This run uses the IHP SG13G2 PDK with a modified .lib file. The gates' delay, capacitance and power values were changed, so the results differ from those of the original IHP SG13G2. The other PDK files (.lef, .gds, wire RC) are unchanged.

$ cat src/rtl/edge_detect_bank.sv
// Multi-channel input conditioner: per-channel synchroniser, debouncer and
// edge/auto-repeat pulse generator for buttons and switches.
module edge_detect_bank #(
  parameter int WIDTH           = 4,
  parameter int SYNC_STAGES     = 2,
  parameter int DEBOUNCE_CYCLES = 16,
  parameter int REPEAT_DELAY    = 0,
  parameter int REPEAT_PERIOD   = 8
) (
  input  logic                 clk,
  input  logic                 rst,
  input  logic [WIDTH-1:0]     in,
  input  logic [2*WIDTH-1:0]   mode,
  output logic [WIDTH-1:0]     level,
  output logic [WIDTH-1:0]     pulse
);

  localparam int CW   = $clog2(DEBOUNCE_CYCLES + 1);
  localparam int RMAX = (REPEAT_DELAY > REPEAT_PERIOD) ? REPEAT_DELAY : REPEAT_PERIOD;
  localparam int RW   = $clog2(RMAX + 1);
  localparam bit REP_EN = (REPEAT_DELAY > 0);

  localparam logic [CW-1:0] DB_LAST = CW'(DEBOUNCE_CYCLES - 1);
  localparam logic [RW-1:0] RD_LAST = RW'((REPEAT_DELAY > 0) ? (REPEAT_DELAY - 1) : 0);
  localparam logic [RW-1:0] RP_LAST = RW'(REPEAT_PERIOD - 1);

  logic [WIDTH-1:0] sync_s;

  generate
    if (SYNC_STAGES == 0) begin : g_nosync
      assign sync_s = in;
    end else begin : g_sync
      logic [WIDTH-1:0] sync_r [SYNC_STAGES];

      // Shift the raw inputs through the synchroniser chain
      always_ff @(posedge clk) begin
        if (rst) begin
          for (int k = 0; k < SYNC_STAGES; k++) begin
            sync_r[k] <= {WIDTH{1'b0}};
          end
        end else begin
          sync_r[0] <= in;
          for (int k = 1; k < SYNC_STAGES; k++) begin
            sync_r[k] <= sync_r[k-1];
          end
        end
      end

      assign sync_s = sync_r[SYNC_STAGES-1];
    end
  endgenerate

  generate
    for (genvar i = 0; i < WIDTH; i++) begin : g_ch
      logic [CW-1:0] cnt_r, cnt_nxt_s;
      logic          level_r, level_nxt_s;
      logic          pulse_r, pulse_nxt_s;
      logic          rise_s, fall_s;
      logic          rise_en_s, fall_en_s;
      logic          rep_act_r, rep_act_nxt_s;
      logic          rep_first_r, rep_first_nxt_s;
      logic [RW-1:0] rep_cnt_r, rep_cnt_nxt_s;
      logic          rep_hit_s;

      assign rise_en_s = mode[2*i];
      assign fall_en_s = mode[2*i+1];

      // Debounce: accept a new level only after it persists DEBOUNCE_CYCLES edges
      always_comb begin
        cnt_nxt_s   = cnt_r;
        level_nxt_s = level_r;
        rise_s      = 1'b0;
        fall_s      = 1'b0;
        if (sync_s[i] != level_r) begin
          if (cnt_r == DB_LAST) begin
            level_nxt_s = sync_s[i];
            cnt_nxt_s   = {CW{1'b0}};
            rise_s      = sync_s[i];
            fall_s      = ~sync_s[i];
          end else begin
            cnt_nxt_s = cnt_r + CW'(1);
          end
        end else begin
          cnt_nxt_s = {CW{1'b0}};
        end
      end

      // Auto-repeat timer: armed by a rise pulse, first slot after the delay, then periodic
      always_comb begin
        rep_act_nxt_s   = rep_act_r;
        rep_first_nxt_s = rep_first_r;
        rep_cnt_nxt_s   = rep_cnt_r;
        rep_hit_s       = 1'b0;
        if (!REP_EN || !rise_en_s || fall_s) begin
          rep_act_nxt_s   = 1'b0;
          rep_first_nxt_s = 1'b1;
          rep_cnt_nxt_s   = {RW{1'b0}};
        end else if (rise_s) begin
          rep_act_nxt_s   = 1'b1;
          rep_first_nxt_s = 1'b1;
          rep_cnt_nxt_s   = {RW{1'b0}};
        end else if (rep_act_r && level_r) begin
          if (rep_cnt_r == (rep_first_r ? RD_LAST : RP_LAST)) begin
            rep_hit_s       = 1'b1;
            rep_first_nxt_s = 1'b0;
            rep_cnt_nxt_s   = {RW{1'b0}};
          end else begin
            rep_cnt_nxt_s = rep_cnt_r + RW'(1);
          end
        end else begin
          rep_act_nxt_s   = 1'b0;
          rep_first_nxt_s = 1'b1;
          rep_cnt_nxt_s   = {RW{1'b0}};
        end
      end

      // Pulse on the edge where the new level is registered; a fall suppresses repeats
      always_comb begin
        pulse_nxt_s = (rise_s & rise_en_s) | (fall_s & fall_en_s) | rep_hit_s;
      end

      // Per-channel state registers
      always_ff @(posedge clk) begin
        if (rst) begin
          cnt_r       <= {CW{1'b0}};
          level_r     <= 1'b0;
          pulse_r     <= 1'b0;
          rep_act_r   <= 1'b0;
          rep_first_r <= 1'b1;
          rep_cnt_r   <= {RW{1'b0}};
        end else begin
          cnt_r       <= cnt_nxt_s;
          level_r     <= level_nxt_s;
          pulse_r     <= pulse_nxt_s;
          rep_act_r   <= rep_act_nxt_s;
          rep_first_r <= rep_first_nxt_s;
          rep_cnt_r   <= rep_cnt_nxt_s;
        end
      end

      assign level[i] = level_r;
      assign pulse[i] = pulse_r;
    end
  endgenerate

endmodule

$ cat config.mk
export PLATFORM = ihp-sg13g2
export DESIGN_NAME = edge_detect_bank
export DESIGN_NICKNAME = d
export VERILOG_FILES = /design/src/rtl/edge_detect_bank.sv
export SDC_FILE = /design/constraint.sdc
export NUM_CORES = 1
export LEC_CHECK = 0
export BUFFER_PORTS_ARGS = -buffer_cell sg13g2_buf_2
export CORE_MARGIN = 24
export CORE_UTILIZATION = 50
export CTS_CLUSTER_DIAMETER = 30
export CTS_CLUSTER_SIZE = 4
export DETAILED_ROUTE_END_ITERATION = 16
export LIB_FILES = /design/modified/sg13g2_stdcell_typ_1p20V_25C.lib
export PLACE_DENSITY = 0.76
export SYNTH_ARGS = -nofsm -noshare
export SYNTH_HDL_FRONTEND = slang
export SYNTH_SLANG_ARGS = --single-unit
$ cat constraint.sdc
create_clock -name clk -period 1.15 [get_ports clk]
set_input_delay 0.0575 -clock clk [delete_from_list [all_inputs] [get_ports clk]]
set_output_delay 0.0575 -clock clk [all_outputs]
set_load 0.01 [all_outputs]
$ cat ihp-sg13g2_excerpts/config.mk
# Excerpt of ihp-sg13g2/config.mk
# A value set with ?= is a default, which the design's own settings replace.
export DONT_USE_CELLS += \
sg13g2_lgcp_1 \
sg13g2_sighold \
sg13g2_slgcp_1 \
sg13g2_dfrbp_2
export IO_PLACER_V ?= Metal2
export IO_PLACER_H ?= Metal3
export MIN_ROUTING_LAYER    ?= Metal2
export MAX_ROUTING_LAYER    ?= Metal5
$ cat ihp-sg13g2_excerpts/tech.lef
# Excerpt of ihp-sg13g2/lef/sg13g2_tech.lef
LAYER Metal2
  TYPE ROUTING ;
  DIRECTION VERTICAL ;
  PITCH 0.48 ;
  WIDTH 0.20 ;
END Metal2
LAYER Metal3
  TYPE ROUTING ;
  DIRECTION HORIZONTAL ;
  PITCH 0.42 ;
  WIDTH 0.20 ;
END Metal3
LAYER Metal4
  TYPE ROUTING ;
  DIRECTION VERTICAL ;
  PITCH 0.48 ;
  WIDTH 0.20 ;
END Metal4
LAYER Metal5
  TYPE ROUTING ;
  DIRECTION HORIZONTAL ;
  PITCH 0.42 ;
  WIDTH 0.20 ;
END Metal5
# Excerpt of ihp-sg13g2/lef/sg13g2_stdcell.lef
SITE CoreSite
  CLASS CORE ;
  SIZE 0.48 BY 3.78 ;
END CoreSite
$ cat ihp-sg13g2_excerpts/setRC.tcl
# Excerpt of ihp-sg13g2/setRC.tcl
# Resistance in kohm and capacitance in pF, per um of wire. Final timing uses extracted values instead.
set_layer_rc -layer Metal2 -resistance 2.53519E-03 -capacitance 1.69121E-04
set_layer_rc -layer Metal3 -resistance 1.54329E-03 -capacitance 1.82832E-04
set_layer_rc -layer Metal4 -resistance 6.31424E-04 -capacitance 1.66454E-04
set_layer_rc -layer Metal5 -resistance 6.84051E-04 -capacitance 8.57431E-05
set_wire_rc -signal -resistance 2.07259E-03 -capacitance 1.73072E-04
set_wire_rc -clock -resistance 2.48603E-03 -capacitance 1.44812E-04
$ cat ihp-sg13g2_excerpts/modified/cells.lib
/* modified .lib: these are not the original PDK's values */
/* An excerpt, not the whole library; the values are the modified ones that the flow read. Cells:
   for some kinds of gate, the type with the most instances after synthesis (run 1). It also covers
   part of the worst setup path after layout (run 1). Delay tables are given for some arcs of that
   path, cut to the rows and columns near its slews and loads. Where several tables fit an arc's
   edges, the slowest sets its delay; tables that set no delay on this path are left out. Further
   tables are examples, with their first few index points only. Everything else is left out. */
/* /design/modified/sg13g2_stdcell_typ_1p20V_25C.lib (modified) */
library (sg13g2_stdcell_typ_1p20V_25C) {
  delay_model : table_lookup;
  capacitive_load_unit (1,pf);
  leakage_power_unit : "1pW";
  time_unit : "1ns";
  voltage_unit : "1V";
  input_threshold_pct_fall : 50;
  input_threshold_pct_rise : 50;
  nom_voltage : 1.2;
  output_threshold_pct_fall : 50;
  output_threshold_pct_rise : 50;
  slew_lower_threshold_pct_fall : 20;
  slew_lower_threshold_pct_rise : 20;
  slew_upper_threshold_pct_fall : 80;
  slew_upper_threshold_pct_rise : 80;
  power_lut_template (POWER_7x7ds1) {
    variable_1 : input_transition_time;
    variable_2 : total_output_net_capacitance;
  }
  lu_table_template (TIMING_DELAY_7x7ds1) {
    variable_1 : input_net_transition;
    variable_2 : total_output_net_capacitance;
  }
  power_lut_template (passive_POWER_7x1ds1) {
    variable_1 : input_transition_time;
  }
  cell (sg13g2_a22oi_1) {
    area : 10.8486;
    cell_leakage_power : 54.1574;
    pin (Y) {
      direction : "output";
      function : "!((A1*A2)+(B1*B2))";
      timing () {
        related_pin : "A1";
        timing_sense : negative_unate;
        timing_type : combinational;
        cell_rise (TIMING_DELAY_7x7ds1) {
          index_1 ("0.0186, 0.0966");
          index_2 ("0.001, 0.0234");
          values ( \
            "0.0740832, 0.254204", \
            "0.112378, 0.299833" \
          );
        }
      }
    }
    pin (A1) {
      direction : "input";
      capacitance : 0.00425195;
    }
    pin (A2) {
      direction : "input";
      capacitance : 0.0042411;
    }
    pin (B1) {
      direction : "input";
      capacitance : 0.00416188;
    }
    pin (B2) {
      direction : "input";
      capacitance : 0.00413108;
    }
  }
  cell (sg13g2_and4_1) {
    area : 14.5152;
    cell_leakage_power : 104.817;
    pin (X) {
      direction : "output";
      function : "(A*B*C*D)";
      timing () {
        related_pin : "A";
        timing_sense : positive_unate;
        timing_type : combinational;
        cell_rise (TIMING_DELAY_7x7ds1) {
          index_1 ("0.0186, 0.0966, 0.174");
          index_2 ("0.001, 0.0234, 0.039");
          values ( \
            "0.160434, 0.277276, 0.341527", \
            "0.202843, 0.320652, 0.384789", \
            "0.237479, 0.356582, 0.421146" \
          );
        }
      }
    }
    pin (A) {
      direction : "input";
      capacitance : 0.00284372;
    }
    pin (B) {
      direction : "input";
      capacitance : 0.00299495;
    }
    pin (C) {
      direction : "input";
      capacitance : 0.00298943;
    }
    pin (D) {
      direction : "input";
      capacitance : 0.00299898;
    }
  }
  cell (sg13g2_buf_1) {
    area : 7.2576;
    cell_leakage_power : 44.1268;
    pin (X) {
      direction : "output";
      function : "A";
    }
    pin (A) {
      direction : "input";
      capacitance : 0.00203705;
    }
  }
  cell (sg13g2_buf_2) {
    area : 9.072;
    pin (X) {
      direction : "output";
      function : "A";
      timing () {
        related_pin : "A";
        timing_sense : positive_unate;
        timing_type : combinational;
        cell_fall (TIMING_DELAY_7x7ds1) {
          index_1 ("0.0966, 0.174, 0.3294, 0.6408");
          index_2 ("0.001, 0.0468");
          values ( \
            "0.105115, 0.172961", \
            "0.130877, 0.20078", \
            "0.167221, 0.242262", \
            "0.216399, 0.300838" \
          );
        }
      }
    }
    pin (A) {
      direction : "input";
      capacitance : 0.00235733;
    }
  }
  cell (sg13g2_dfrbpq_1) {
    area : 48.9888;
    cell_leakage_power : 290.994;
    pin (Q) {
      direction : "output";
      function : "IQ";
    }
    pin (CLK) {
      direction : "input";
      capacitance : 0.00340671;
      internal_power () {
        rise_power (passive_POWER_7x1ds1) {
          index_1 ("0.0186, 0.0966");
          values ( \
            "0.0058548, 0.00565007" \
          );
        }
      }
    }
    pin (D) {
      direction : "input";
      capacitance : 0.00174613;
    }
    pin (RESET_B) {
      direction : "input";
      capacitance : 0.00625659;
    }
    ff (IQ,IQN) {
      clear : "RESET_B'";
      clocked_on : "CLK";
      next_state : "D";
    }
  }
  cell (sg13g2_dfrbpq_2) {
    area : 50.8032;
    pin (Q) {
      direction : "output";
      function : "IQ";
      timing () {
        related_pin : "CLK";
        timing_sense : non_unate;
        timing_type : rising_edge;
        cell_rise (TIMING_DELAY_7x7ds1) {
          index_1 ("0.0186, 0.0966, 0.174");
          index_2 ("0.001, 0.0468, 0.078");
          values ( \
            "0.271316, 0.387577, 0.458142", \
            "0.332145, 0.448392, 0.518904", \
            "0.373758, 0.489979, 0.560424" \
          );
        }
      }
    }
    pin (CLK) {
      direction : "input";
      capacitance : 0.00341824;
    }
    pin (D) {
      direction : "input";
      capacitance : 0.00175063;
    }
    pin (RESET_B) {
      direction : "input";
      capacitance : 0.00631079;
    }
    ff (IQ,IQN) {
      clear : "RESET_B'";
      clocked_on : "CLK";
      next_state : "D";
    }
  }
  cell (sg13g2_inv_1) {
    area : 5.4432;
    cell_leakage_power : 27.7214;
    pin (Y) {
      direction : "output";
      function : "!(A)";
      timing () {
        related_pin : "A";
        timing_sense : negative_unate;
        timing_type : combinational;
        cell_rise (TIMING_DELAY_7x7ds1) {
          index_1 ("0.0186, 0.0966");
          index_2 ("0.001, 0.0234, 0.039");
          values ( \
            "0.0275567, 0.113762, 0.171704", \
            "0.0533768, 0.170688, 0.230938" \
          );
        }
      }
    }
    pin (A) {
      direction : "input";
      capacitance : 0.00289612;
    }
  }
  cell (sg13g2_mux2_1) {
    area : 18.144;
    cell_leakage_power : 135.486;
    pin (X) {
      direction : "output";
      function : "(!S*A0)+(S*A1)";
      timing () {
        related_pin : "S";
        timing_sense : negative_unate;
        timing_type : combinational;
        when : "(A0 * !A1)";
        cell_fall (TIMING_DELAY_7x7ds1) {
          index_1 ("0.0186, 0.0966, 0.174");
          index_2 ("0.001, 0.0234");
          values ( \
            "0.151082, 0.223106", \
            "0.187471, 0.259417", \
            "0.21066, 0.282477" \
          );
        }
      }
    }
    pin (A0) {
      direction : "input";
      capacitance : 0.00380935;
    }
    pin (A1) {
      direction : "input";
      capacitance : 0.00395192;
    }
    pin (S) {
      direction : "input";
      capacitance : 0.00691892;
    }
  }
  cell (sg13g2_nand2_1) {
    area : 7.2576;
    cell_leakage_power : 61.7467;
    pin (Y) {
      direction : "output";
      function : "!(A*B)";
    }
    pin (A) {
      direction : "input";
      capacitance : 0.0034054;
    }
    pin (B) {
      direction : "input";
      capacitance : 0.00351418;
    }
  }
  cell (sg13g2_nand4_1) {
    area : 10.8864;
    pin (Y) {
      direction : "output";
      function : "!(A*B*C*D)";
      timing () {
        related_pin : "C";
        timing_sense : negative_unate;
        timing_type : combinational;
        cell_fall (TIMING_DELAY_7x7ds1) {
          index_1 ("0.0186, 0.0966");
          index_2 ("0.001, 0.0234");
          values ( \
            "0.133831, 0.434523", \
            "0.17718, 0.485202" \
          );
        }
      }
    }
    pin (A) {
      direction : "input";
      capacitance : 0.00338782;
    }
    pin (B) {
      direction : "input";
      capacitance : 0.0035522;
    }
    pin (C) {
      direction : "input";
      capacitance : 0.0035743;
    }
    pin (D) {
      direction : "input";
      capacitance : 0.00353922;
    }
  }
  cell (sg13g2_nor2_2) {
    area : 10.8864;
    pin (Y) {
      direction : "output";
      function : "!(A+B)";
      timing () {
        related_pin : "B";
        timing_sense : negative_unate;
        timing_type : combinational;
        cell_rise (TIMING_DELAY_7x7ds1) {
          index_1 ("0.0186, 0.0966");
          index_2 ("0.001, 0.0234");
          values ( \
            "0.0456595, 0.145996", \
            "0.0758298, 0.195866" \
          );
        }
      }
    }
    pin (A) {
      direction : "input";
      capacitance : 0.00673185;
    }
    pin (B) {
      direction : "input";
      capacitance : 0.00650101;
    }
  }
  cell (sg13g2_nor2b_1) {
    area : 9.072;
    cell_leakage_power : 67.7342;
    pin (Y) {
      direction : "output";
      function : "!(A+!B_N)";
      internal_power () {
        related_pin : "B_N";
        rise_power (POWER_7x7ds1) {
          index_1 ("0.0186, 0.0966");
          index_2 ("0.001, 0.0234");
          values ( \
            "0.0026195, 0.00271992", \
            "0.00255969, 0.00268822" \
          );
        }
      }
    }
    pin (A) {
      direction : "input";
      capacitance : 0.00339124;
    }
    pin (B_N) {
      direction : "input";
      capacitance : 0.00262848;
    }
  }
  cell (sg13g2_o21ai_1) {
    area : 9.072;
    cell_leakage_power : 62.0536;
    pin (Y) {
      direction : "output";
      function : "!((A1+A2)*B1)";
      timing () {
        related_pin : "A1";
        timing_sense : negative_unate;
        timing_type : combinational;
        cell_rise (TIMING_DELAY_7x7ds1) {
          index_1 ("0.0186, 0.0966, 0.174");
          index_2 ("0.001, 0.0234");
          values ( \
            "0.100931, 0.337677", \
            "0.143976, 0.386608", \
            "0.171965, 0.428485" \
          );
        }
      }
    }
    pin (A1) {
      direction : "input";
      capacitance : 0.00404586;
    }
    pin (A2) {
      direction : "input";
      capacitance : 0.00400872;
    }
    pin (B1) {
      direction : "input";
      capacitance : 0.00385156;
    }
  }
  cell (sg13g2_tiehi) {
    area : 7.2576;
    cell_leakage_power : 27.8717;
    pin (L_HI) {
      direction : "output";
      function : "1";
    }
  }
  cell (sg13g2_xor2_1) {
    area : 14.5152;
    cell_leakage_power : 79.4713;
    pin (X) {
      direction : "output";
      function : "(A^B)";
      timing () {
        related_pin : "A";
        timing_sense : non_unate;
        timing_type : combinational;
        cell_rise (TIMING_DELAY_7x7ds1) {
          index_1 ("0.0186, 0.0966");
          index_2 ("0.001, 0.0234");
          values ( \
            "0.0687097, 0.22308", \
            "0.102187, 0.261807" \
          );
        }
      }
      internal_power () {
        related_pin : "B";
        rise_power (POWER_7x7ds1) {
          index_1 ("0.0186, 0.0966, 0.174");
          index_2 ("0.001, 0.0234");
          values ( \
            "0.00638253, 0.00600645", \
            "0.00575661, 0.00570675", \
            "0.00561681, 0.00563583" \
          );
        }
      }
    }
    pin (A) {
      direction : "input";
      capacitance : 0.00608999;
    }
    pin (B) {
      direction : "input";
      capacitance : 0.00544375;
    }
  }
}
The following results are with the modified .lib, not the original.
# Cells and area after synthesis (run 1), for the excerpt's cell types
# synth_cell_usage
cell_type	n	area_um2
dfrbpq_1	36	1763.6
nor2b_1	24	217.7
buf_1	10	72.6
xor2_1	9	130.6
nand2_1	8	58.1
mux2_1	4	72.6
nand4_1	4	43.5
a22oi_1	4	43.4
nor2_2	3	32.7
o21ai_1	3	27.2
and4_1	1	14.5
tiehi	1	7.3
inv_1	1	5.4
other types (4)	32	283.0
all cells	140	2772.3

# Cell delays on the worst setup path of the routed design (run 1)
# With extracted wires. A load is pins plus wire; the timer also models wire resistance, so a delay can differ from the table's value at that load.
# layout_launch
path_type	register -> register
launch_clock_arrival_ns	0.2376
# layout_arcs
cell_type	pins	edge_in_out	wire_delay_in_ns	in_slew_ns	load_pF	arc_delay_ns
dfrbpq_2	CLK->Q	rise->rise	0.0000	0.0495	0.0195	0.3422
nand4_1	C->Y	rise->fall	0.0001	0.0839	0.0063	0.2432
buf_2	A->X	fall->fall	0.0001	0.1848	0.0177	0.1588
nor2_2	B->Y	fall->rise	0.0003	0.0474	0.0098	0.0989
mux2_1	S->X	rise->fall	0.0001	0.0917	0.0023	0.1894
# layout_capture
t_arrival_ns	1.2708
required_time_ns	1.2064
slack_ns	-0.0644

The following results are with the modified .lib, not the original.
==> results of run 1 <==
what timing repair did:
action                                  CTS  global route
gates cloned                              0             0
setup buffers                             3            10
hold endpoints to repair                  0             1
hold buffers                              0             1
gates resized for setup                  19            30
endpoints found under the setup margin   26            28
pin swaps                                 3            23
path summary, 6_finish.rpt:
check | from | cells past startpoint | end | slack [ns]
worst min register to register | g_sync.sync_r[0][3] | 1 | g_sync.sync_r[0][7] | 0.44
worst max-delay path | g_ch[0].cnt_r[1] | 4 | g_ch[0].level_r | -0.06
worst min-delay path | in[2] | 2 | g_sync.sync_r[0][2] | 0.04
worst max register to register | g_ch[0].cnt_r[1] | 4 | g_ch[0].level_r | -0.06
power by group through the flow:
| stage | Clock (W) | Sequential (W) | Combinational, W |
|---|---|---|---|
| after global routing | 0.000619 | 0.000912 | 0.0000786 |
| after floorplan | 0 | 0.000923 | 0.0000350 |
| final | 0.000546 | 0.000912 | 0.0000703 |
| after global placement | 0 | 0.000922 | 0.0000535 |
| after CTS | 0.000561 | 0.000911 | 0.0000589 |
| after detailed placement | 0 | 0.000922 | 0.0000564 |
cell usage after synthesis, drive strengths merged:
master | count | area (µm²)
a22oi | 4 | 43.4
nand4 | 4 | 43.5
buf | 10 | 72.6
mux2 | 4 | 72.6
xnor2 | 4 | 58.1
nor4 | 4 | 43.5
and4 | 1 | 14.5
inv | 1 | 5.44
tiehi | 1 | 7.26
nand3 | 4 | 36.3
xor2 | 9 | 131
o21ai | 3 | 27.2
dfrbpq | 36 | 1760
nand2 | 8 | 58.1
nor2 | 23 | 178
nor2b | 24 | 218
area by class of cell:
| type | count | area [µm²] |
|---|---|---|
| Sequential cell | 36 | 1800 |
| Fill cell | 219 | 1510 |
| Multi-Input combinational cell | 92 | 1020 |
| Timing Repair Buffer | 63 | 544 |
| Tie cell | 36 | 261 |
| Clock buffer | 15 | 203 |
| Inverter | 1 | 5.44 |
per-layer routing:
| metal | global-route usage (%) | wire, µm |
|---|---|---|
| Metal4 | 0 | 112 |
| Metal2 | 11.8 | 2860 |
| Metal5 | 0 | 17 |
| Metal3 | 6.45 | 1870 |
flip-flops by register name, summed over array words and instances, names as in the netlist:
signal,count
g_sync.sync_r,8
g_ch.pulse_r,4
g_ch.cnt_r,20
g_ch.level_r,4
critical path, delay by kind of cell, from the launching register on:
family        cells  cell delay [ns]
flops             1             0.34
buf+inv           1             0.16
simple gates      2             0.34
mux               1             0.19
cell families after synthesis:
kind of cell / Yosys count / synth area share (%)
buffers and inverters: 11 / 2.81
flip-flops: 36 / 63.6
AO/OA/AOI/OAI: 7 / 2.55
AND/OR/NAND/NOR: 68 / 21.3
other: 1 / 0.262
multiplexers: 4 / 2.62
XOR/XNOR: 13 / 6.81
per-stage QoR:
| step | cells | setup TNS (ns) | total power, W | utilization, % | setup slack [ns] |
|---|---|---|---|---|---|
| after floorplan | 175 | -0.181 | 0.000958 | - | -0.0515 |
| after global placement | 214 | -0.0113 | 0.000975 | 63.1 | -0.0113 |
| after detailed placement | 214 | -0.631 | 0.000979 | 63.1 | -0.0939 |
| after CTS | 232 | 0 | 0.00153 | 68.5 | 0.00204 |
| after global routing | 243 | -0.677 | 0.00161 | 71.8 | -0.111 |
| final | 243 | -0.0960 | 0.00153 | 71.8 | -0.0644 |
==> flow_summary_export.csv, run 1 <==
group,metric,value,unit
setup_path,arrival,1.27,ns
placed_design,dp_hpwl,3460,µm
sta,rsz0062_at_grt,"true",
detailed_routing,dr.pass1.iters,4,
yosys,synth-seq-cells,36,
yosys,synth_area,2770,µm²
sta,drv_fanout,0,
floorplan,start_util,51.9,%
power,seqPwrFrac,59.7,%
detailed_routing,drc,0,
global_route,grt_max_degree,9,
setup_path,critPathKind,"reg2reg",
floorplan,die_area,15000,µm²
status,status,"complete, but fails checks",
setup_path,worst_ep_required_time,1.21,ns
clock_network,cts_root_buf,"buf_4",
yosys,synth_warnings,1,
sta,fmax,823,MHz
detailed_routing,ant_nets,0,
floorplan,n_tap_cell,0,
global_route,grt_pass1_vias,1185,
clock_network,cts_buffer_depth,2,
global_route,antenna_found_initial,0,
clock_network,h-tree-depth,3,
sta,worst_slew_pin_slew,0.207,ns
floorplan,io_pins,22,
power,p_leak,59.7,nW
global_route,grt_usage,4.41,%
placed_design,place_area,3370,µm²
floorplan,dieWidth,122,µm
floorplan,num_rows,19,
detailed_routing,drtIter0Drc,40,
power,ir_drop,3.97,mV
clock_network,cts_buffers,9,
placed_design,numPortBuffers,21,
finish,area_delta_synth_final,38.4,%
power,power_density,398,nW/µm²
sta,setup_viol,4,
detailed_routing,vias,1183,
yosys,syn_inst,140,
clock_network,cts_sinks,36,
sta,fin_crit,1.21,ns
power,cellInternalPower,0.00116,W
setup_path,worst_path_largest_cell_delay,0.34,ns
finish,drive_gt1_share,40.7,%
sta,slew_violations,0,
finish,final_net_count,253,
sta,hold_slack,0.0359,ns
sta,fin_worst_skew,0.00566,ns
detailed_routing,drt_wl_total,4860,µm
sta,setup_ws,-0.0644,ns
global_route,overflow,0,
detailed_routing,viasPerCell,4.87,
power,sw_frac_of_total,24.4,%
global_route,grt_pass1_wl,7260,µm
finish,n_antenna_cell,0,
setup_path,end_kind,"register",
setup_path,crit_fanout,4,
yosys,yosys.cell_types.count,17,
clock_network,cts_tree,"done",
clock_network,worstSkewPairLatency,0.24,ns
yosys,syn_area_per_cell,19.8,µm²
floorplan,fp.coreArea,5340,µm²
detailed_routing,routedWlPerCell,20.0,µm
finish,final_common_cell,"tiehi",
sta,hold_viol,0,
status,violations,"setup timing",
power,clkPwrFrac,35.7,%
power,p_switching,0.000373,W
setup_path,crit_slowest_cell,"dfrbpq_2",
yosys,seq_area_frac_synth,63.6,%
worst_hold_path,hold_class,"in2reg",
sta,relSlewSlack,91.8,%
placed_design,gp_routability_congestion,0.511,
run,cap_violations,0,
setup_path,cp-start-kind,"register",
finish,final_cell_mix,"36 x tiehi, 35 x buf_2, 27 x buf_1",
sta,fin_crit_sh,106,%
clock_network,clk_pin_slew_worst_paths,0.05,ns
finish,finalInstanceArea,3840,µm²
floorplan,die_h,122,µm
setup_path,crit_chain,"nand4_1, buf_2, nor2_2, mux2_1",
power,combPwrFrac,4.6,%
Note: power is estimated with default switching activity, not from simulation.
==> inputs of run 2 (changes only) <==
--- a/config.mk
+++ b/config.mk
@@ -5,14 +5,15 @@
 export SDC_FILE = /design/constraint.sdc
 export NUM_CORES = 1
 export LEC_CHECK = 0
+export ABC_AREA = 1
 export BUFFER_PORTS_ARGS = -buffer_cell sg13g2_buf_2
 export CORE_MARGIN = 24
-export CORE_UTILIZATION = 50
+export CORE_UTILIZATION = 51
 export CTS_CLUSTER_DIAMETER = 30
 export CTS_CLUSTER_SIZE = 4
 export DETAILED_ROUTE_END_ITERATION = 16
 export LIB_FILES = /design/modified/sg13g2_stdcell_typ_1p20V_25C.lib
-export PLACE_DENSITY = 0.76
+export PLACE_DENSITY = 0.77
 export SYNTH_ARGS = -nofsm -noshare
 export SYNTH_HDL_FRONTEND = slang
 export SYNTH_SLANG_ARGS = --single-unit
The following results are with the modified .lib, not the original.
==> run 2 against run 1 <==
  * The run still ends with setup timing unresolved
  * First-iteration DRC count up 23%
  * Sequential cell count unchanged
  * Worst setup slack worse by 0.12 ns
  * Sequential share of layout area down 4.7 points
  * Synthesized cell count up 26%
  * Critical endpoint is now g_ch[2].cnt_r[1]
  * Clock skew about the same
==> flow_summary_export.csv, run 2 <==
group,metric,value,unit
sta,hold_viol,0,
detailed_routing,dr_wl_metal3,1880,µm
yosys,synth_common_cells,"36 x dfrbpq_1, 33 x nor2_1, 29 x inv_1",
floorplan,num_rows,19,
floorplan,io_pins,22,
detailed_routing,wl_metal4,185,µm
detailed_routing,drt_wl_total,4940,µm
yosys,synth.most_common_cell,"dfrbpq_1",
finish,regMostFlops,"g_ch.cnt_r",
detailed_routing,drc,0,
floorplan,die_h,123,µm
setup_path,worst_path_largest_cell_delay,0.33,ns
worst_hold_path,worstHoldStart,"mode[4]",
yosys,seq_area_frac_synth,60.9,%
floorplan,start_util,53.5,%
yosys,synth_top_cell_by_area,"dfrbpq_1",
global_route,grt_max_degree,9,
setup_path,ff2ff_path_depth,6,
detailed_routing,dr.pass1.iters,4,
power,power,0.00155,W
setup_path,crit_chain,"inv_2, nor2_2, nor2_2, nor2_2, nand2_2, nor3_2",
sta,drv_fanout,0,
setup_path,end_kind,"register",
global_route,overflow,0,
yosys,synth_warnings,1,
finish,largestRegisters,"g_ch.cnt_r: 20 flops, g_sync.sync_r: 8 flops",
status,status,"complete, but fails checks",
sta,hold_slack,0.123,ns
yosys,yosysTopAreaCellShare,60.9,%
floorplan,fp.coreArea,5410,µm²
finish,final_common_cell,"buf_1",
global_route,grt_pass1_vias,1309,
clock_network,clk_pin_slew_worst_paths,0.05,ns
detailed_routing,drtIter0Drc,49,
clock_network,cts_buffers,9,
setup_path,reg2reg_from,"g_ch[2].level_r",
setup_path,arrival,1.34,ns
placed_design,place_area,3660,µm²
floorplan,die_area,15200,µm²
setup_path,crit_fanout,3,
sta,fin_crit_sh,116,%
setup_path,ff2ff_setup_slack,-0.18,ns
setup_path,r2r_end,"g_ch[2].cnt_r[1]",
detailed_routing,wl_metal2,2870,µm
finish,largest_register_ff_count,20,
clock_network,h-tree-depth,3,
yosys,syn_area_per_cell,16.5,µm²
global_route,grt_usage,4.50,%
sta,fin_worst_skew,0.00528,ns
yosys,syn_inst,176,
detailed_routing,routedWlPerCell,16.4,µm
sta,fin_crit,1.33,ns
yosys,netlist_top_cells_area,"dfrbpq_1 61%, nor2_1 8.3%, nor3_1 5.6%",
clock_network,cts_tree,"done",
setup_path,critPathKind,"reg2reg",
global_route,antenna_found_initial,0,
setup_path,cp-start-kind,"register",
detailed_routing,ant_nets,0,
status,violations,"setup timing",
worst_hold_path,min_to,"g_ch[2].pulse_r",
clock_network,worstSkewPairLatency,0.24,ns
run,cap_violations,0,
setup_path,crit_slowest_cell,"dfrbpq_2",
power,p_leak,49.5,nW
power,ir_drop,3.87,mV
sta,fmax,752,MHz
worst_hold_path,hold_class,"in2reg",
finish,final_net_count,312,
finish,finalInstanceArea,4220,µm²
finish,final_cell_mix,"53 x buf_1, 36 x tiehi, 30 x buf_2",
sta,rsz0062_at_grt,"true",
clock_network,cts_root_buf,"buf_4",
clock_network,cts_buffer_depth,2,
placed_design,dp_hpwl,3350,µm
worst_hold_path,hold_path_depth,3,
yosys,yosys.cell_types.count,16,
floorplan,dieWidth,123,µm
yosys,synth_area,2900,µm²
placed_design,numPortBuffers,21,
sta,relSlewSlack,92.5,%
detailed_routing,vias,1328,
finish,n_antenna_cell,0,
placed_design,gp_routability_congestion,0.524,
floorplan,n_tap_cell,0,
sta,setup_viol,22,
finish,drive_gt1_share,37.1,%
setup_path,cpMostUsedCell,"nor2_2",
power,power_density,368,nW/µm²
setup_path,crit_buf_inv,1,
setup_path,path_delay_family,"simple AND/OR/NAND/NOR gates",
sta,slew_violations,0,
sta,setup_ws,-0.180,ns
clock_network,cts_sinks,36,
detailed_routing,viasPerCell,4.40,
sta,worst_slew_pin_slew,0.188,ns
finish,area_delta_synth_final,45.6,%
global_route,grt_pass1_wl,7530,µm
yosys,synth-seq-cells,36,
yosys,ys.flop_type,"dfrbpq_1",
setup_path,worst_ep_required_time,1.16,ns
-- run 2: cell count changes in the layout (fill, tap and decap cells not counted), moves of 5 or more --
cell	delta
nor3_2	+18
buf_1	+26
xor2_1	-9
nor2_1	+13
buf_2	-5
nor2b_1	-6
dfrbpq_2	-11
nor2b_2	-6
inv_1	+20
dfrbpq_1	+11
nand2_2	+13
inv_2	+7
-- run 2: cell type report --
type	count	area [µm²]
Tie cell	36	261
Clock buffer	15	203
Timing Repair Buffer	86	722
Fill cell	234	1190
Sequential cell	36	1780
Inverter	29	176
Multi-Input combinational cell	100	1070
-- run 2: worst max-delay path by stage --
stage / start / cells past startpoint / endpoint
after CTS: g_ch[2].cnt_r[0] / 5 / g_ch[2].level_r
after floorplan: g_ch[1].cnt_r[0] / 5 / g_ch[1].level_r
after detailed placement: g_ch[2].level_r / 6 / g_ch[2].cnt_r[1]
final: g_ch[2].level_r / 6 / g_ch[2].cnt_r[1]
after global routing: g_ch[2].level_r / 6 / g_ch[2].cnt_r[1]
after global placement: g_sync.sync_r[0][6] / 6 / g_ch[2].cnt_r[1]
-- run 2: metal layers --
layer / track usage [%] / vias to the layer above / part of all wire, %
Metal2: 12.0 / 531 / 58
Metal5: 0 / - / 0
Metal1: - / 775 / -
Metal3: 6.29 / 22 / 38
Metal4: 0.451 / 0 / 3.7
-- run 2: timing repair --
item / CTS / global route
gates resized for setup: 29 / 24
cloned: 0 / 0
pin swaps: 15 / 21
hold endpoints to repair: 0 / 4
hold buffers: 0 / 4
endpoints found under the setup margin: 26 / 28
setup buffers: 9 / 5
-- run 2: cells by family (layout without fill, tap and decap cells) --
family / count (synthesis) / in the layout / synth area share, %
AND/OR/NAND/NOR: 93 / 93 / 28.1
flip-flops: 36 / 36 / 60.9
XOR/XNOR: 2 / 2 / 1.00
AO/OA/AOI/OAI: 5 / 5 / 1.81
buffers and inverters: 39 / 130 / 7.95
other: 1 / 36 / 0.250
-- run 2: report_power, final --
group	total, W	internal [W]	switching, W
Clock	0.000568	0.000228	0.000340
Combinational	0.0000751	0.0000228	0.0000523
Sequential	0.000909	0.000904	0.00000443
Total	0.00155	0.00116	0.000397
-- run 2: metrics by stage --
| stage | setup TNS (ns) | setup WS [ns] | cells | utilization [%] |
|---|---|---|---|---|
| floorplan | -1.04 | -0.120 | 211 | - |
| global placement | -1.20 | -0.0947 | 271 | 67.6 |
| detailed placement | -2.16 | -0.214 | 271 | 67.6 |
| CTS | -2.22 | -0.196 | 294 | 74.4 |
| global route | -4.76 | -0.278 | 302 | 77.9 |
| finish | -2.26 | -0.180 | 302 | 77.9 |
-- run 2: worst register-to-register path: stages, from the launching register on --
cell,delay [ns]
dfrbpq_2,0.33
inv_2,0.06
nor2_2,0.15
nor2_2,0.12
nor2_2,0.13
nand2_2,0.14
nor3_2,0.17
==> inputs of run 3 (changes only) <==
--- a/config.mk
+++ b/config.mk
@@ -7,13 +7,16 @@
 export LEC_CHECK = 0
 export ABC_AREA = 1
 export BUFFER_PORTS_ARGS = -buffer_cell sg13g2_buf_2
+export CELL_PAD_IN_SITES_DETAIL_PLACEMENT = 1
+export CELL_PAD_IN_SITES_GLOBAL_PLACEMENT = 2
 export CORE_MARGIN = 24
-export CORE_UTILIZATION = 51
+export CORE_UTILIZATION = 34
 export CTS_CLUSTER_DIAMETER = 30
 export CTS_CLUSTER_SIZE = 4
 export DETAILED_ROUTE_END_ITERATION = 16
 export LIB_FILES = /design/modified/sg13g2_stdcell_typ_1p20V_25C.lib
-export PLACE_DENSITY = 0.77
+export MAX_ROUTING_LAYER = Metal4
+export PLACE_DENSITY_LB_ADDON = 0.1
 export SYNTH_ARGS = -nofsm -noshare
 export SYNTH_HDL_FRONTEND = slang
 export SYNTH_SLANG_ARGS = --single-unit
The following results are with the modified .lib, not the original.
==> run 3 against run 2 <==
  * The run still ends with setup timing unresolved
  * Fmax decreased by 1.1%
  * Sequential cell count unchanged
  * Count of clock-buffer cells in the layout stayed put
  * Clock power is 1% lower
  * Combinational power decreased by 4.3%
  * Critical endpoint unchanged
==> flow_summary_export.csv, run 3 (synthesis results as in run 2) <==
group,metric,value,unit
finish,fillers,581,
placed_design,dp_hpwl,4110,µm
finish,largest_register_ff_count,20,
detailed_routing,wl_metal2,3430,µm
sta,rsz0062_at_grt,"true",
finish,area_delta_synth_final,47.7,%
power,seqPwrFrac,59.0,%
power,ir_drop,3.76,mV
sta,fin_worst_skew,0.00662,ns
finish,drive_gt1_share,38.7,%
status,status,"complete, but fails checks",
detailed_routing,routedWlPerCell,18.8,µm
detailed_routing,wl_metal4,39,µm
detailed_routing,vias,1416,
setup_path,arrival,1.39,ns
clock_network,clk_pin_slew_worst_paths,0.05,ns
floorplan,die_h,140,µm
floorplan,fp.coreArea,8010,µm²
run,cap_violations,0,
clock_network,h-tree-depth,3,
floorplan,dieWidth,140,µm
global_route,grt_max_degree,9,
sta,relSlewSlack,91.5,%
sta,setup_viol,22,
detailed_routing,top_layer,"Metal4",
placed_design,gp_routability_congestion,0.621,
global_route,grt_pass1_wl,9490,µm
detailed_routing,ant_nets,0,
floorplan,io_pins,22,
setup_path,critPathKind,"reg2reg",
placed_design,numPortBuffers,21,
floorplan,start_util,36.2,%
sta,fin_crit_sh,117,%
detailed_routing,drt_wl_total,5830,µm
finish,final_common_cell,"buf_1",
sta,hold_viol,0,
power,power_density,361,nW/µm²
finish,n_antenna_cell,0,
setup_path,ff2ff_path_depth,6,
detailed_routing,dr_wl_metal3,2360,µm
detailed_routing,dr.pass1.iters,4,
worst_hold_path,hold_class,"in2reg",
setup_path,end_kind,"register",
status,violations,"setup timing",
finish,final_cell_mix,"62 x buf_1, 36 x tiehi, 32 x buf_2",
global_route,grt_pass1_vias,1573,
clock_network,cts_tree,"done",
power,p_switching,0.000391,W
clock_network,cts_root_buf,"buf_4",
power,power,0.00154,W
global_route,grt_usage,6.02,%
clock_network,worstSkewPairLatency,0.24,ns
power,sw_frac_of_total,25.3,%
power,clkPwrFrac,36.4,%
sta,setup_ws,-0.194,ns
sta,worst_slew_pin_slew,0.213,ns
finish,final_net_count,320,
clock_network,cts_buffers,9,
setup_path,worst_ep_required_time,1.20,ns
setup_path,cp-start-kind,"register",
global_route,antenna_found_initial,0,
floorplan,die_area,19700,µm²
clock_network,cts_sinks,36,
sta,drv_fanout,0,
detailed_routing,viasPerCell,4.57,
sta,fin_crit,1.34,ns
worst_hold_path,hold_path_depth,2,
placed_design,place_area,3660,µm²
power,cellInternalPower,0.00115,W
detailed_routing,drc,0,
floorplan,num_rows,23,
finish,largestRegisters,"g_ch.cnt_r: 20 flops, g_sync.sync_r: 8 flops",
power,p_leak,107,nW
setup_path,crit_fanout,3,
finish,regMostFlops,"g_ch.cnt_r",
sta,fmax,744,MHz
clock_network,cts_buffer_depth,2,
detailed_routing,drtIter0Drc,57,
finish,finalInstanceArea,4280,µm²
floorplan,n_tap_cell,0,
power,combPwrFrac,4.7,%
sta,slew_violations,0,
global_route,overflow,0,
[run 3: final cells by class]
class	count	area (µm²)	share of cell area (%)
Clock buffer	15	203	4.75
Inverter	29	181	4.24
Multi-Input combinational cell	100	1080	25.3
Sequential cell	36	1790	41.8
Tie cell	36	261	6.10
Timing Repair Buffer	94	766	17.9
[run 3: path summary, 6_finish.rpt]
check	startpoint	end	slack, ns
worst min-delay path	in[3]	g_sync.sync_r[0][3]	0.02
worst max-delay path	g_ch[2].cnt_r[0]	g_ch[2].cnt_r[1]	-0.19
worst min register to register	g_sync.sync_r[0][3]	g_sync.sync_r[0][7]	0.43
worst max register to register	g_ch[2].cnt_r[0]	g_ch[2].cnt_r[1]	-0.19
[run 3: worst max-delay path, stage by stage (launching register included)]
cell and delay (ns):
dfrbpq_2 0.32, nand2_2 0.12, nor3_2 0.23, nand2_2 0.18, buf_2 0.14, nand2_2 0.10
nor3_2 0.07
[run 3: metrics by stage]
| step | TNS, ns | utilization, % | hold slack [ns] | worst slack (ns) | cells |
|---|---|---|---|---|---|
| finish | -2.62 | 53.4 | 0.0246 | -0.194 | 310 |
| global route | -4.70 | 53.4 | 0.00477 | -0.302 | 310 |
| CTS | -2.48 | 50.8 | 0.0119 | -0.175 | 300 |
| detailed placement | -3.34 | 45.7 | 0.280 | -0.265 | 272 |
| global placement | -1.66 | 45.7 | 0.277 | -0.145 | 272 |
| floorplan | -1.04 | - | 0.202 | -0.120 | 211 |
[run 3: per-layer routing]
metal	vias up	track usage, %
Metal5	-	-
Metal4	0	0
Metal3	8	6.52
Metal2	617	11.4
Metal1	791	-
[run 3: repair_timing]
action | in CTS | in global routing
gates resized for setup | 29 | 31
pin swaps | 12 | 11
hold buffers | 0 | 1
setup buffers | 14 | 9
endpoints found under the hold margin | 0 | 1
setup endpoints to repair | 27 | 28
[run 3: power groups by stage]
stage | Sequential (W) | Combinational [W] | Clock [W]
CTS | 0.000909 | 0.0000656 | 0.000582
detailed placement | 0.000921 | 0.0000614 | 0
floorplan | 0.000921 | 0.0000375 | 0
global route | 0.000909 | 0.0000828 | 0.000648
global placement | 0.000920 | 0.0000584 | 0
finish | 0.000910 | 0.0000719 | 0.000562
